--- config.mk ---
export PLATFORM = ihp-sg13g2
export DESIGN_NAME = executer_mem_arbiter_flat
export DESIGN_NICKNAME = d
export VERILOG_FILES = /design/src/rtl/executer_mem_arbiter_if.sv /design/src/rtl/executer_mem_arbiter.sv /design/src/flat_wrapper.sv
export SDC_FILE = /design/constraint.sdc
export NUM_CORES = 1
export LEC_CHECK = 0
export BUFFER_PORTS_ARGS = -buffer_cell sg13g2_buf_2
export CORE_MARGIN = 24
export CORE_UTILIZATION = 48
export DETAILED_ROUTE_END_ITERATION = 16
export PLACE_DENSITY = 0.89
export SETUP_SLACK_MARGIN = 0.05
export SYNTH_ARGS = -nofsm -noshare
export SYNTH_HDL_FRONTEND = slang
export SYNTH_SLANG_ARGS = --single-unit
--- constraint.sdc ---
create_clock -name main_clk -period 4.3 [get_ports main_clk]
set_input_delay 0.645 -clock main_clk [delete_from_list [all_inputs] [get_ports main_clk]]
set_output_delay 0.645 -clock main_clk [all_outputs]
set_load 0.1 [all_outputs]
--- src/rtl/executer_mem_arbiter_if.sv ---
// Request/response bus between the executers, the memory arbiter and the memory port.
// slave = arbiter view; master = executer + memory environment view.
interface executer_mem_arbiter_if #(
    parameter int NUM_PORTS = 4,
    parameter int ADDR_W    = 32,
    parameter int DATA_W    = 16,
    parameter int WORDS     = 4
);
    logic [NUM_PORTS-1:0]                         up_req;
    logic [NUM_PORTS-1:0]                         up_write;
    logic [NUM_PORTS-1:0]                         up_stack;
    logic [NUM_PORTS-1:0]                         up_byte;
    logic [NUM_PORTS-1:0][2:0]                    up_size;
    logic [NUM_PORTS-1:0][ADDR_W-1:0]             up_addr;
    logic [NUM_PORTS-1:0][WORDS-1:0][DATA_W-1:0]  up_wdata;
    logic [NUM_PORTS-1:0]                         up_ack;
    logic [WORDS-1:0][DATA_W-1:0]                 up_rdata;

    logic                                         dn_req;
    logic                                         dn_write;
    logic                                         dn_stack;
    logic                                         dn_byte;
    logic [2:0]                                   dn_size;
    logic [ADDR_W-1:0]                            dn_addr;
    logic [WORDS-1:0][DATA_W-1:0]                 dn_wdata;
    logic                                         dn_ack;
    logic [WORDS-1:0][DATA_W-1:0]                 dn_rdata;

    modport slave (
        input  up_req, up_write, up_stack, up_byte, up_size, up_addr, up_wdata,
        output up_ack, up_rdata,
        output dn_req, dn_write, dn_stack, dn_byte, dn_size, dn_addr, dn_wdata,
        input  dn_ack, dn_rdata
    );

    modport master (
        output up_req, up_write, up_stack, up_byte, up_size, up_addr, up_wdata,
        input  up_ack, up_rdata,
        input  dn_req, dn_write, dn_stack, dn_byte, dn_size, dn_addr, dn_wdata,
        output dn_ack, dn_rdata
    );
endinterface

--- src/rtl/executer_mem_arbiter.sv ---
// Round-robin arbiter forwarding one of four executer memory requests at a time to memory.
// Define MEM_ARB_FIXED_PRIORITY_EN for fixed priority (executer 0 always highest).
module executer_mem_arbiter #(
    parameter int NUM_PORTS = 4,
    parameter int ADDR_W    = 32,
    parameter int DATA_W    = 16,
    parameter int WORDS     = 4
) (
    input  logic                  main_clk,
    input  logic                  main_reset,
    executer_mem_arbiter_if.slave bus,
    output logic                  busy
);
    // NUM_PORTS is fixed at 4, so the pointer wraps naturally in two bits.
    localparam int PTR_W = 2;

    typedef enum logic [1:0] {ST_IDLE, ST_ISSUE, ST_RESP} state_t;

    state_t                       state_q, state_d;
    logic [PTR_W-1:0]             rr_ptr_q, rr_ptr_d;
    logic [PTR_W-1:0]             win_q, win_d;
    logic                         write_q, write_d;
    logic                         stack_q, stack_d;
    logic                         byte_q, byte_d;
    logic [2:0]                   size_q, size_d;
    logic [ADDR_W-1:0]            addr_q, addr_d;
    logic [WORDS-1:0][DATA_W-1:0] wdata_q, wdata_d;
    logic [WORDS-1:0][DATA_W-1:0] rdata_q, rdata_d;
    logic                         dn_req_q, dn_req_d;
    logic [NUM_PORTS-1:0]         ack_q, ack_d;
    logic                         busy_q, busy_d;

    logic                         grant_vld;
    logic [PTR_W-1:0]             grant_idx;
    logic [PTR_W-1:0]             cand;

    always_comb begin
        grant_vld = 1'b0;
        grant_idx = rr_ptr_q;
        cand      = rr_ptr_q;
        for (int i = 0; i < NUM_PORTS; i++) begin
            cand = rr_ptr_q + PTR_W'(i);
            if (!grant_vld && bus.up_req[cand]) begin
                grant_vld = 1'b1;
                grant_idx = cand;
            end
        end
    end

    always_comb begin
        state_d  = state_q;
        rr_ptr_d = rr_ptr_q;
        win_d    = win_q;
        write_d  = write_q;
        stack_d  = stack_q;
        byte_d   = byte_q;
        size_d   = size_q;
        addr_d   = addr_q;
        wdata_d  = wdata_q;
        rdata_d  = rdata_q;
        dn_req_d = dn_req_q;
        ack_d    = '0;
        busy_d   = busy_q;
        unique case (state_q)
            ST_IDLE: begin
                if (grant_vld) begin
                    state_d  = ST_ISSUE;
                    win_d    = grant_idx;
                    write_d  = bus.up_write[grant_idx];
                    stack_d  = bus.up_stack[grant_idx];
                    byte_d   = bus.up_byte[grant_idx];
                    size_d   = bus.up_size[grant_idx];
                    addr_d   = bus.up_addr[grant_idx];
                    wdata_d  = bus.up_wdata[grant_idx];
                    dn_req_d = 1'b1;
                    busy_d   = 1'b1;
                end
            end
            ST_ISSUE: begin
                if (bus.dn_ack) begin
                    // Writes keep the previous read data visible to the executers.
                    if (!write_q) begin
                        rdata_d = bus.dn_rdata;
                    end
`ifdef MEM_ARB_FIXED_PRIORITY_EN
                    rr_ptr_d = '0;
`else
                    rr_ptr_d = win_q + PTR_W'(1);
`endif
                    ack_d[win_q] = 1'b1;
                    dn_req_d     = 1'b0;
                    state_d      = ST_RESP;
                end
            end
            ST_RESP: begin
                state_d = ST_IDLE;
                busy_d  = 1'b0;
            end
            default: begin
                state_d  = ST_IDLE;
                dn_req_d = 1'b0;
                busy_d   = 1'b0;
            end
        endcase
    end

    always_ff @(posedge main_clk or posedge main_reset) begin
        if (main_reset) begin
            state_q  <= ST_IDLE;
            rr_ptr_q <= '0;
            win_q    <= '0;
            write_q  <= 1'b0;
            stack_q  <= 1'b0;
            byte_q   <= 1'b0;
            size_q   <= '0;
            addr_q   <= '0;
            wdata_q  <= '0;
            rdata_q  <= '0;
            dn_req_q <= 1'b0;
            ack_q    <= '0;
            busy_q   <= 1'b0;
        end else begin
            state_q  <= state_d;
            rr_ptr_q <= rr_ptr_d;
            win_q    <= win_d;
            write_q  <= write_d;
            stack_q  <= stack_d;
            byte_q   <= byte_d;
            size_q   <= size_d;
            addr_q   <= addr_d;
            wdata_q  <= wdata_d;
            rdata_q  <= rdata_d;
            dn_req_q <= dn_req_d;
            ack_q    <= ack_d;
            busy_q   <= busy_d;
        end
    end

    assign bus.dn_req   = dn_req_q;
    assign bus.dn_write = write_q;
    assign bus.dn_stack = stack_q;
    assign bus.dn_byte  = byte_q;
    assign bus.dn_size  = size_q;
    assign bus.dn_addr  = addr_q;
    assign bus.dn_wdata = wdata_q;
    assign bus.up_ack   = ack_q;
    assign bus.up_rdata = rdata_q;
    assign busy         = busy_q;

`ifndef SYNTHESIS
    always @(posedge main_clk) begin
        if (!main_reset) begin
            assert ($onehot0(ack_q)) else $error("up_ack has more than one bit set");
            assert (!(bus.dn_ack && state_q != ST_ISSUE))
                else $warning("dn_ack outside ISSUE ignored");
        end
    end
`endif
endmodule

--- src/flat_wrapper.sv ---
// flat-port wrapper written by rule: the top's interface ports become plain ports
module executer_mem_arbiter_flat 
#(
    parameter int NUM_PORTS = 4,
    parameter int ADDR_W    = 32,
    parameter int DATA_W    = 16,
    parameter int WORDS     = 4
)
  (main_clk, main_reset, busy, bus_up_req, bus_up_write, bus_up_stack, bus_up_byte, bus_up_size, bus_up_addr, bus_up_wdata, bus_up_ack, bus_up_rdata, bus_dn_req, bus_dn_write, bus_dn_stack, bus_dn_byte, bus_dn_size, bus_dn_addr, bus_dn_wdata, bus_dn_ack, bus_dn_rdata);
  executer_mem_arbiter_if #(.NUM_PORTS(NUM_PORTS), .ADDR_W(ADDR_W), .DATA_W(DATA_W), .WORDS(WORDS)) bus_i ();
  input  logic main_clk;
  input  logic main_reset;
  output logic busy;
  input wire logic [$bits(bus_i.up_req)-1:0] bus_up_req;
  input wire logic [$bits(bus_i.up_write)-1:0] bus_up_write;
  input wire logic [$bits(bus_i.up_stack)-1:0] bus_up_stack;
  input wire logic [$bits(bus_i.up_byte)-1:0] bus_up_byte;
  input wire logic [$bits(bus_i.up_size)-1:0] bus_up_size;
  input wire logic [$bits(bus_i.up_addr)-1:0] bus_up_addr;
  input wire logic [$bits(bus_i.up_wdata)-1:0] bus_up_wdata;
  output wire logic [$bits(bus_i.up_ack)-1:0] bus_up_ack;
  output wire logic [$bits(bus_i.up_rdata)-1:0] bus_up_rdata;
  output wire logic [$bits(bus_i.dn_req)-1:0] bus_dn_req;
  output wire logic [$bits(bus_i.dn_write)-1:0] bus_dn_write;
  output wire logic [$bits(bus_i.dn_stack)-1:0] bus_dn_stack;
  output wire logic [$bits(bus_i.dn_byte)-1:0] bus_dn_byte;
  output wire logic [$bits(bus_i.dn_size)-1:0] bus_dn_size;
  output wire logic [$bits(bus_i.dn_addr)-1:0] bus_dn_addr;
  output wire logic [$bits(bus_i.dn_wdata)-1:0] bus_dn_wdata;
  input wire logic [$bits(bus_i.dn_ack)-1:0] bus_dn_ack;
  input wire logic [$bits(bus_i.dn_rdata)-1:0] bus_dn_rdata;
  assign bus_i.up_req = bus_up_req;
  assign bus_i.up_write = bus_up_write;
  assign bus_i.up_stack = bus_up_stack;
  assign bus_i.up_byte = bus_up_byte;
  assign bus_i.up_size = bus_up_size;
  assign bus_i.up_addr = bus_up_addr;
  assign bus_i.up_wdata = bus_up_wdata;
  assign bus_up_ack = bus_i.up_ack;
  assign bus_up_rdata = bus_i.up_rdata;
  assign bus_dn_req = bus_i.dn_req;
  assign bus_dn_write = bus_i.dn_write;
  assign bus_dn_stack = bus_i.dn_stack;
  assign bus_dn_byte = bus_i.dn_byte;
  assign bus_dn_size = bus_i.dn_size;
  assign bus_dn_addr = bus_i.dn_addr;
  assign bus_dn_wdata = bus_i.dn_wdata;
  assign bus_i.dn_ack = bus_dn_ack;
  assign bus_i.dn_rdata = bus_dn_rdata;
  executer_mem_arbiter #(.NUM_PORTS(NUM_PORTS), .ADDR_W(ADDR_W), .DATA_W(DATA_W), .WORDS(WORDS)) u_core (.main_clk(main_clk), .main_reset(main_reset), .bus(bus_i), .busy(busy));
endmodule
==> results of run 1 <==
[synth_stat cells]
cell type  instances
mux2_1            65
nor3_2             1
buf_1             22
nand4_1            2
a221oi_1         102
or2_1              1
and2_1            84
a21oi_1          125
dfrbpq_1         178
nor2b_1            3
a21o_1             2
and4_1            21
nand2_1           21
a22oi_1            1
or3_1             84
nor4_2             1
and3_1             2
nor3_1             2
inv_1              8
o21ai_1          170
buf_8             31
nand3b_1           2
buf_2             79
nand2b_1           2
xor2_1             1
nor2_1            29
nand3_1          166
buf_4             25
[final cells by class]
class	instances	area, um^2	share of cell area [%]
clock buffers	49	1500	5.46
repair buffers	886	7610	27.7
multi-input cells	887	9570	34.8
inverters	8	43.5	0.158
flip-flops and latches	178	8720	31.7
clock inverters	14	76.2	0.277
[power groups by stage]
stage	Sequential, mW	Clock [mW]	Combinational [mW]
floorplan	6.08	0	1.74
finish	3.60	1.69	5.51
detailed placement	3.60	0	5.44
global route	3.65	1.78	5.74
CTS	3.60	1.69	5.47
global placement	3.57	0	5.34
[stage by stage]
stage | instances | hold WS [ps]
2_1_floorplan | 1230 | 287
3_3_place_gp | 1959 | 286
3_5_place_dp | 1959 | 285
4_1_cts | 2022 | 293
5_1_grt | 2022 | 316
6_report | 2022 | 292
[kinds of logic after synthesis]
logic type	count (synthesis)
and+or+nand+nor	421
AOI/OAI and AO/OA	400
DFF	178
buffers and inverters	165
muxes	65
xor gates and xnor gates	1
[cells in the final DEF, fill, tap and decap left out, drive strengths merged, types with 3 or more instances in the layout]
cell	instances
a21oi	125
a221oi	102
and2	84
and4	21
buf	935
dfrbpq	178
inv	22
mux2	65
nand2	21
nand3	166
nor2	29
nor2b	3
nor3	3
o21ai	170
or3	84
[routing by layer]
metal | track usage (%) | vias up
Metal1 | - | 6294
Metal2 | 38.1 | 6550
Metal3 | 24.1 | 929
Metal4 | 0.923 | 44
Metal5 | 0 | -
[how the worst min path moves through the flow]
stage,start,to,slack [ps],cells after the start
5_1_grt,u_core.busy,u_core.busy,320,2
6_report,u_core.busy,u_core.busy,290,2
3_3_place_gp,u_core.busy,u_core.busy,290,2
4_1_cts,u_core.busy,u_core.busy,290,2
3_5_place_dp,u_core.busy,u_core.busy,290,2
2_1_floorplan,u_core.win_q[0],u_core.bus.up_ack[0],290,1
[sequential cells by signal, summed over array words and instances, names as in the netlist]
| signal | cells |
|---|---|
| u_core.bus.dn_byte | 1 |
| u_core.bus.dn_size | 3 |
| u_core.rr_ptr_q | 2 |
| u_core.bus.up_rdata | 64 |
| u_core.state_q | 2 |
| u_core.bus.dn_stack | 1 |
| u_core.bus.dn_wdata | 64 |
| u_core.win_q | 2 |
| u_core.bus.dn_addr | 32 |
| u_core.bus.dn_write | 1 |
| u_core.bus.up_ack | 4 |
| u_core.busy | 1 |
| u_core.bus.dn_req | 1 |
[critical path: stages]
cell,delay (ps)
buf_2,80
nor2b_1,90
o21ai_1,280
nand4_1,750
buf_2,280
buf_1,180
buf_1,150
a21oi_1,150
or3_1,120
==> results.md, run 1 <==
- Synthesized cell area: 20300 um^2
- Total of max-cap violations: 0
- Yosys top cell area share: 42.9%
- Critical path capture point: u_core.bus.dn_byte
- Resized Gates After CTS: 0
- Power density over the cells: 393 nW/um^2
- Endpoints failing setup: 0
- Status: finished with violations
- Synth Instances: 1230
- Detailed Place HPWL: 65100 um
- Metal2 WL: 37300 um
- DR DRC count: 0
- Synth warn: 1
- Failing checks: max-fanout violations
- Die Ht: 254 um
- DP Area: 25900 um^2
- Die Width: 254 um
- Number of antenna violations at the first check in global routing: 0
- DR vias: 13817
- Input/output buffers: 650
- Total Routing Usage GR: 15.4%
- CP Launch Point: bus_up_req[2]
- Leakage: 1080 nW
- Worst r2r src: u_core.rr_ptr_q[0]
- Crit share post-route: 57.4%
- Starting Density: 49.3%
- Crit Path Max Fanout: 8
- Largest area contributor in the netlist: dfrbpq_1
- Rows: 53
- Final Worst Setup Slack: 1830 ps
- WL/cell: 38.9 um
- Worst skew pair latency: 380 ps
- RSZ-0062 raised after global routing: no
- Hold Vio Cnt, Final: 0
- Setup TNS Final: 0 ps
- Post-synth cell types: 28
- Metal4 routed WL: 5930 um
- R2r worst-path depth: 8
- CTS Buf Count: 49
- Share of layout cells above drive strength 1: 34.8%
- Sw frac: 46.4%
- Compound-Gate Fraction of Synth Area: 20.6%
- Largest net degree at the start of global routing: 17
- DP Worst Slack: 1480 ps
- Total Wirelength: 78600 um
- Max-fanout violation count: 1
- RD Place Congestion: 0.667
- Clk slew on worst S/H paths: 30 ps
- Ant diodes: 0
- Fin area: 27500 um^2
- Sw Pwr: 5.01 mW
- Post-synthesis sequential area ratio: 42.9%
- Drt via density: 6.83
- Worst clock skew: 20.8 ps
- Pins Over Slew Limit: 0
- Reg2Reg Capture Point: u_core.bus.dn_byte
- Syn nets: 1709
- IO Pins: 651
- ANT nets after route: 0
- Drt pass-1 iters: 5
- Fin crit period: 2470 ps
- FILL cells: 1968
- Worst EP arrival: 2730 ps
- CTS sink count: 178
- CP startpoint kind: input port
- DR iter-0 viols: 1575
- CTS root buf: buf_8
- H-Tree Depth: 5
- Highest Signal Layer: Metal5
- Metal3 wire length: 35100 um
- Final #Nets: 2489
- F_max: 405 MHz
- Simple-gate area share of the yosys netlist: 20.6%
- Max rail drop VDD: 0.0105 V
- CTS tree: built
- Total power: 10.8 mW
- Worst EP required: 4560 ps
- Clock Tree Buf Depth: 3
- Vias in the first global route: 13328
- Synthesized area per cell: 16.5 um^2
- Yosys reg bits: 178
- Combinational power share: 51.0%
- Max_slew headroom: 68.4%
- First-pass GRT wire length: 111000 um
- Top cells by area, synth: dfrbpq_1 (43%), o21ai_1 (7.6%), nand3_1 (7.4%)
- Pint: 5.79 mW
- Crit. End Element: flop
- Total gr overflow: 0
- Tap cells: 0
- Setup Fix Bufs, Post-CTS: 0
- Hold_buf cts: 0
- Hold crit path type: flop to flop
- Die Area: 64400 um^2
- Worst-margin pin slew: 793 ps
- Sequential share of power: 33.3%
- WS Path Type: input port to flop
- Core Box Area: 41200 um^2
- Clk network pwr share: 15.7%
- Largest family of logic cells by synthesized area: compound AO/OA/AOI/OAI gates
- Area delta synth->final: 35.6%
- R2R Setup Slk: 1990 ps
- Mux cell area share after synthesis: 5.81%
- Xor and xnor area share after synthesis: 0.0715%
- Core Util, Final: 66.9%
Note: power is estimated with default switching activity, not from simulation.
==> run 2, diff against run 1 <==
--- a/config.mk
+++ b/config.mk
@@ -7,9 +7,9 @@
 export LEC_CHECK = 0
 export BUFFER_PORTS_ARGS = -buffer_cell sg13g2_buf_2
 export CORE_MARGIN = 24
-export CORE_UTILIZATION = 48
+export CORE_UTILIZATION = 43
 export DETAILED_ROUTE_END_ITERATION = 16
-export PLACE_DENSITY = 0.89
+export PLACE_DENSITY = 0.84
 export SETUP_SLACK_MARGIN = 0.05
 export SYNTH_ARGS = -nofsm -noshare
 export SYNTH_HDL_FRONTEND = slang
==> constraint.sdc (replaced) <==
create_clock -name main_clk -period 2.15 [get_ports main_clk]
set_input_delay 0.3225 -clock main_clk [delete_from_list [all_inputs] [get_ports main_clk]]
set_output_delay 0.3225 -clock main_clk [all_outputs]
set_load 0.1 [all_outputs]
==> run 2 against run 1 <==
  * The flow still finishes with violations (max-fanout violations)
  * Worst setup slack worse by 1400 ps
  * Register-to-register slack lost 1500 ps
  * Cell area rose by 1.8%
==> results.md, run 2 (synthesis results as in run 1) <==
- Rows: 56 (was 53)
- Largest net degree at the start of global routing: 17 (unchanged)
- Leading cell type in the layout, fill and taps excluded: buf_2 (unchanged)
- Worst r2r src: u_core.rr_ptr_q[1] (was u_core.rr_ptr_q[0])
- WS Path Type: flop to flop (was input port to flop)
- Total of max-cap violations: 0 (unchanged)
- Crit. End Element: flop (unchanged)
- Hold crit path type: input port to flop (was flop to flop)
- CTS tree: built (unchanged)
- Total gr overflow: 0 (unchanged)
- Worst EP arrival: 1920 ps (was 2730 ps)
- Status: finished with violations (unchanged)
- Final #Nets: 2536 (was 2489)
- Tap cells: 0 (unchanged)
- Resized Gates After CTS: 0 (unchanged)
- Area delta synth->final: 38.0% (was 35.6%)
- Endpoints failing setup: 0 (unchanged)
- Vias in the first global route: 13336 (was 13328)
- Metal4 routed WL: 5580 um (was 5930 um)
- Starting Density: 44.2% (was 49.3%)
- Fin crit period: 1690 ps
- WHS: 132 ps (was 292 ps)
- Clk slew on worst S/H paths: 30 ps (about the same)
- Leakage: 1330 nW (was 1080 nW)
- Power density over the cells: 777 nW/um^2 (was 393 nW/um^2)
- CP startpoint kind: flop (was input port)
- Reg2Reg Capture Point: u_core.bus.dn_wdata[39] (was u_core.bus.dn_byte)
- Setup TNS Final: 0 ps (unchanged)
- CTS sink count: 178 (unchanged)
- Worst-margin pin slew: 332 ps (was 793 ps)
- FILL cells: 2400 (was 1968)
- Detailed Place HPWL: 64700 um (was 65100 um)
- Hold Vio Cnt, Final: 0 (unchanged)
- F_max: 590 MHz
- Die Width: 265 um (was 254 um)
- Critical path capture point: u_core.bus.dn_wdata[39] (was u_core.bus.dn_byte)
- Clock Tree Buf Depth: 3 (unchanged)
- Die Ht: 265 um (was 254 um)
- Max_slew headroom: 86.8% (was 68.4%)
- R2r worst-path depth: 7 (was 8)
- Crit share post-route: 78.8%
- Max-fanout violation count: 1 (unchanged)
- Most frequent cells in the layout: buf_2 (670), buf_1 (254), dfrbpq_1 (178), o21ai_1 (170), nand3_1 (166) (was buf_2 (652), buf_1 (234), dfrbpq_1 (178), o21ai_1 (170), nand3_1 (166))
- Failing checks: max-fanout violations (unchanged)
- H-Tree Depth: 5 (unchanged)
- Die Area: 70400 um^2 (was 64400 um^2)
- R2R Setup Slk: 460 ps (was 1990 ps)
- Metal2 WL: 37900 um (was 37300 um)
- RD Place Congestion: 0.637 (was 0.667)
- RSZ-0062 raised after global routing: no (unchanged)
- Worst clock skew: 7.69 ps (was 20.8 ps)
- Share of layout cells above drive strength 1: 35.3% (was 34.8%)
- DR DRC count: 0 (unchanged)
- Total Wirelength: 77500 um (was 78600 um)
- Pins Over Slew Limit: 0 (unchanged)
- ANT nets after route: 0 (unchanged)
- IO Pins: 651 (unchanged)
- Hold_buf cts: 0 (unchanged)
- Drt via density: 6.59 (was 6.83)
- Crit Path Max Fanout: 8 (unchanged)
- Core Box Area: 45900 um^2 (was 41200 um^2)
- Number of antenna violations at the first check in global routing: 0 (unchanged)
- Drt pass-1 iters: 5 (unchanged)
- Ant diodes: 0 (unchanged)
- Metal3 wire length: 33900 um (was 35100 um)
- CTS root buf: buf_8 (unchanged)
- Setup Fix Bufs, Post-CTS: 0 (unchanged)
- Total Routing Usage GR: 13.7% (was 15.4%)
- First-pass GRT wire length: 107000 um (was 111000 um)
- Worst skew pair latency: 370 ps (was 380 ps)
- Worst EP required: 2380 ps (was 4560 ps)
- Input/output buffers: 650 (unchanged)
- Max rail drop VDD: 0.0104 V (was 0.0105 V)
- CTS Buf Count: 49 (unchanged)
- DR vias: 13635 (was 13817)
- WL/cell: 37.4 um (was 38.9 um)
- CP Launch Point: u_core.rr_ptr_q[1] (was bus_up_req[2])
- DR iter-0 viols: 1417 (was 1575)
==> run 2: power by group <==
group / switching, mW / internal (mW)
Clock: 1.17 / 2.23
Sequential: 0.561 / 6.60
Combinational: 8.31 / 2.89
Total: 10.0 / 11.7
==> run 2: critical path, cell delays in order (launching register included) <==
cell and delay, ps:
dfrbpq_1 250, or3_1 140, nand4_1 150, buf_1 200, a21oi_1 320, buf_1 190
buf_1 190, a221oi_1 120
==> run 2: final cells by class <==
class                      instances  area, um^2  area share, %
timing repair buffer             933        8100           28.9
inverter                           8        45.4          0.162
multi-input combinational        887        9570           34.2
clock buffer                      49        1500           5.37
sequential                       178        8720           31.1
clock inverter                    14        76.2          0.272
==> run 2: metal layers <==
layer	up-vias	GRT usage, %	share of wire (%)
Metal5	-	0	0.14
Metal1	6389	-	-
Metal2	6482	34.0	49
Metal3	750	21.2	44
Metal4	14	1.04	7.2
==> run 2: worst min-delay path by stage <==
stage                       from                 endpoint  slack, ps  depth (start not counted)
2_1_floorplan    u_core.win_q[0]     u_core.bus.up_ack[0]        290                          1
3_3_place_gp         u_core.busy              u_core.busy        290                          2
3_5_place_dp         u_core.busy              u_core.busy        300                          2
4_1_cts         bus_dn_rdata[43]  u_core.bus.up_rdata[43]        100                          2
5_1_grt        bus_up_wdata[109]  u_core.bus.dn_wdata[45]        100                          3
6_report       bus_up_wdata[118]  u_core.bus.dn_wdata[54]        130                          3
==> run 2: through the flow <==
| step | cells | utilization (%) | total power [mW] | area (um^2) | worst slack (ps) |
|---|---|---|---|---|---|
| final | 2069 | 61.0 | 21.8 | 28000 | 456 |
| after global routing | 2069 | 61.0 | 22.5 | 28000 | 322 |
| after CTS | 2069 | 61.0 | 21.7 | 28000 | 460 |
| after detailed placement | 2006 | 57.6 | 18.2 | 26400 | 300 |
| after global placement | 2006 | 57.6 | 18.0 | 26400 | 398 |
| after floorplan | 1230 | - | 15.6 | 20300 | 81.8 |
==> run 3, diff against run 2 <==
--- a/config.mk
+++ b/config.mk
@@ -7,9 +7,9 @@
 export LEC_CHECK = 0
 export BUFFER_PORTS_ARGS = -buffer_cell sg13g2_buf_2
 export CORE_MARGIN = 24
-export CORE_UTILIZATION = 43
+export CORE_UTILIZATION = 48
 export DETAILED_ROUTE_END_ITERATION = 16
-export PLACE_DENSITY = 0.84
+export PLACE_DENSITY = 0.89
 export SETUP_SLACK_MARGIN = 0.05
 export SYNTH_ARGS = -nofsm -noshare
 export SYNTH_HDL_FRONTEND = slang
==> constraint.sdc (replaced) <==
create_clock -name main_clk -period 1.6 [get_ports main_clk]
set_input_delay 0.24 -clock main_clk [delete_from_list [all_inputs] [get_ports main_clk]]
set_output_delay 0.24 -clock main_clk [all_outputs]
set_load 0.1 [all_outputs]
==> run 3 against run 2 <==
  * The run still ends with max-fanout violations unresolved
  * Cell count increased by 1.1%
  * Via count rose by 7.6%
  * Maximum frequency grew 11%
  * Sequential power is 36% higher
  * Global-route usage rose by 2.6 points
  * Largest cell class unchanged
==> results.md, run 3 (synthesis results as in run 1) <==
- Status: finished with violations (unchanged)
- Failing checks: max-fanout violations (unchanged)
- CP startpoint kind: flop (unchanged)
- Detailed Place HPWL: 66600 um (was 64700 um)
- Leading cell type in the layout, fill and taps excluded: buf_2 (unchanged)
- Crit-path max cell delay: 230 ps (was 320 ps)
- DR vias: 14676 (was 13635)
- Most used cell along the critical path: or3_1 (was buf_1)
- Worst path cell trace: or3_1 -> nand4_1 -> buf_8 -> buf_4 -> buf_1 -> nand3_1 -> a221oi_1 -> or3_1 (was or3_1 -> nand4_1 -> buf_1 -> a21oi_1 -> buf_1 -> buf_1 -> a221oi_1)
- Drt pass-1 iters: 5 (unchanged)
- Worst EP arrival: 1780 ps (was 1920 ps)
- Power density over the cells: 1050 nW/um^2 (was 777 nW/um^2)
- Hold_buf cts: 0 (unchanged)
- Die Ht: 254 um (was 265 um)
- Number of antenna violations at the first check in global routing: 0 (unchanged)
- Die Area: 64400 um^2 (was 70400 um^2)
- Share of layout cells above drive strength 1: 38.0% (was 35.3%)
- Total Routing Usage GR: 16.3% (was 13.7%)
- Placed cell count: 2029 (was 2006)
- CTS tree: built (unchanged)
- Area delta synth->final: 41.4% (was 38.0%)
- Max-fanout violation count: 1 (unchanged)
- Crit share post-route: 95.3% (was 78.8%)
- Input/output buffers: 650 (unchanged)
- WL/cell: 39.7 um (was 37.4 um)
- IO Pins: 651 (unchanged)
- DR iter-0 viols: 2032 (was 1417)
- Metal3 wire length: 36100 um (was 33900 um)
- RSZ-0062 raised after global routing: yes (was no)
- Resized Gates After CTS: 0 (unchanged)
- Tap cells: 0 (unchanged)
- Crit. End Element: flop (unchanged)
- Final #Nets: 2559 (was 2536)
- Hold crit path type: input port to flop (unchanged)
- RD Place Congestion: 0.649 (was 0.637)
- Clk slew on worst S/H paths: 30 ps (about the same)
- Pins Over Slew Limit: 0 (unchanged)
- Metal2 WL: 37900 um (about the same)
- First-pass GRT wire length: 117000 um (was 107000 um)
- Max rail drop VDD: 0.0167 V (was 0.0104 V)
- Starting Density: 49.3% (was 44.2%)
- Crit path max-delay cell type: a221oi_1 (was a21oi_1)
- Hold Vio Cnt, Final: 0 (unchanged)
- Total of max-cap violations: 0 (unchanged)
- CTS root buf: buf_8 (unchanged)
- Finished Layout Cells: 2092 (was 2069)
- Drt via density: 7.02 (was 6.59)
- Fin crit period: 1530 ps (was 1690 ps)
- ANT nets after route: 0 (unchanged)
- Worst-margin pin slew: 291 ps (was 332 ps)
- CTS sink count: 178 (unchanged)
- Metal4 routed WL: 8440 um (was 5580 um)
- Core Box Area: 41200 um^2 (was 45900 um^2)
- Fin area: 28700 um^2 (was 28000 um^2)
- Crit Path Max Fanout: 8 (unchanged)
- Total Wirelength: 83100 um (was 77500 um)
- Total gr overflow: 0 (unchanged)
- Leakage: 1040 nW (was 1330 nW)
- Ant diodes: 0 (unchanged)
- Worst skew pair latency: 380 ps (was 370 ps)
- Largest net degree at the start of global routing: 17 (unchanged)
- F_max: 656 MHz (was 590 MHz)
- WS Path Type: flop to flop (unchanged)
- Die Width: 254 um (was 265 um)
- Total power: 30.1 mW (was 21.8 mW)
- Clock Tree Buf Depth: 3 (unchanged)
- Setup Fix Bufs, Post-CTS: 0 (unchanged)
- Max_slew headroom: 88.4% (was 86.8%)
- H-Tree Depth: 5 (unchanged)
- Rows: 53 (was 56)
- Worst clock skew: 23.9 ps (was 7.69 ps)
- Endpoints failing setup: 0 (unchanged)
- DP Area: 27100 um^2 (was 26400 um^2)
- Vias in the first global route: 14028 (was 13336)
- DR DRC count: 0 (unchanged)
- Worst EP required: 1860 ps (was 2380 ps)
- Most frequent cells in the layout: buf_2 (697), buf_1 (214), dfrbpq_1 (177), o21ai_1 (170), nand3_1 (166) (was buf_2 (670), buf_1 (254), dfrbpq_1 (178), o21ai_1 (170), nand3_1 (166))
- CTS Buf Count: 49 (unchanged)
==> run 3: cell count changes in the layout (fill, tap and decap cells not counted) <==
cell      before  now
buf_1        254  214
buf_2        670  697
buf_8         38   58
buf_4          4   19
a21oi_1      125  124
a21oi_2        0    1
buf_16        16   17
dfrbpq_1     178  177
dfrbpq_2       0    1
inv_2          1    0
inv_4          0    1
==> run 3: final cells by class <==
type                    instances  area (um^2)
clock buffers                  49         1500
repair buffers                956         8790
fillers                      1827        12400
clock inverters                14         76.2
inverters                       8         49.0
flip-flops and latches        178         8720
multi-input cells             887         9580
==> run 3: final timing paths <==
kind | start | to | slack, ps | depth (start not counted)
setup / recovery | u_core.rr_ptr_q[1] | u_core.bus.dn_wdata[35] | 70 | 8
hold / removal | bus_up_wdata[102] | u_core.bus.dn_wdata[38] | 50 | 3
setup reg to reg | u_core.rr_ptr_q[1] | u_core.bus.dn_wdata[35] | 70 | 8
hold reg to reg | u_core.busy | u_core.busy | 310 | 2
max in group asynchronous | main_reset | u_core.bus.up_rdata[2] | 870 | 5
min in group asynchronous | main_reset | u_core.bus.up_rdata[19] | 120 | 2
==> run 3: worst max-delay path, delay by kind of cell, from the launching register on <==
family | cells | cell delay, ps
and+or+nand+nor | 4 | 580
DFF | 1 | 210
AOI/OAI and AO/OA | 1 | 230
buffers and inverters | 3 | 390
==> run 3: report_power, final <==
| group | switching, mW | internal, mW |
|---|---|---|
| combinational | 11.4 | 4.34 |
| sequential | 0.858 | 8.87 |
| clock | 1.61 | 3.00 |
| total | 13.9 | 16.2 |
==> run 3: layer usage <==
layer	global-route usage, %	vias up	share of wire [%]
Metal1	-	6444	-
Metal2	39.7	6965	46
Metal4	2.27	65	10
Metal5	0.160	-	0.78
Metal3	24.9	1202	43
==> run 3: through the flow <==
| stage | hold slack (ps) | worst slack, ps | util (%) | setup TNS [ps] |
|---|---|---|---|---|
| 6_report | 47.5 | 74.7 | 69.8 | 0 |
| 5_1_grt | 1.25 | 6.29 | 69.8 | 0 |
| 4_1_cts | 25.8 | 61.5 | 69.7 | 0 |
| 3_5_place_dp | 299 | -3.89 | 65.9 | -3.89 |
| 3_3_place_gp | 283 | 118 | 65.9 | 0 |
| 2_1_floorplan | 287 | 369 | - | 0 |
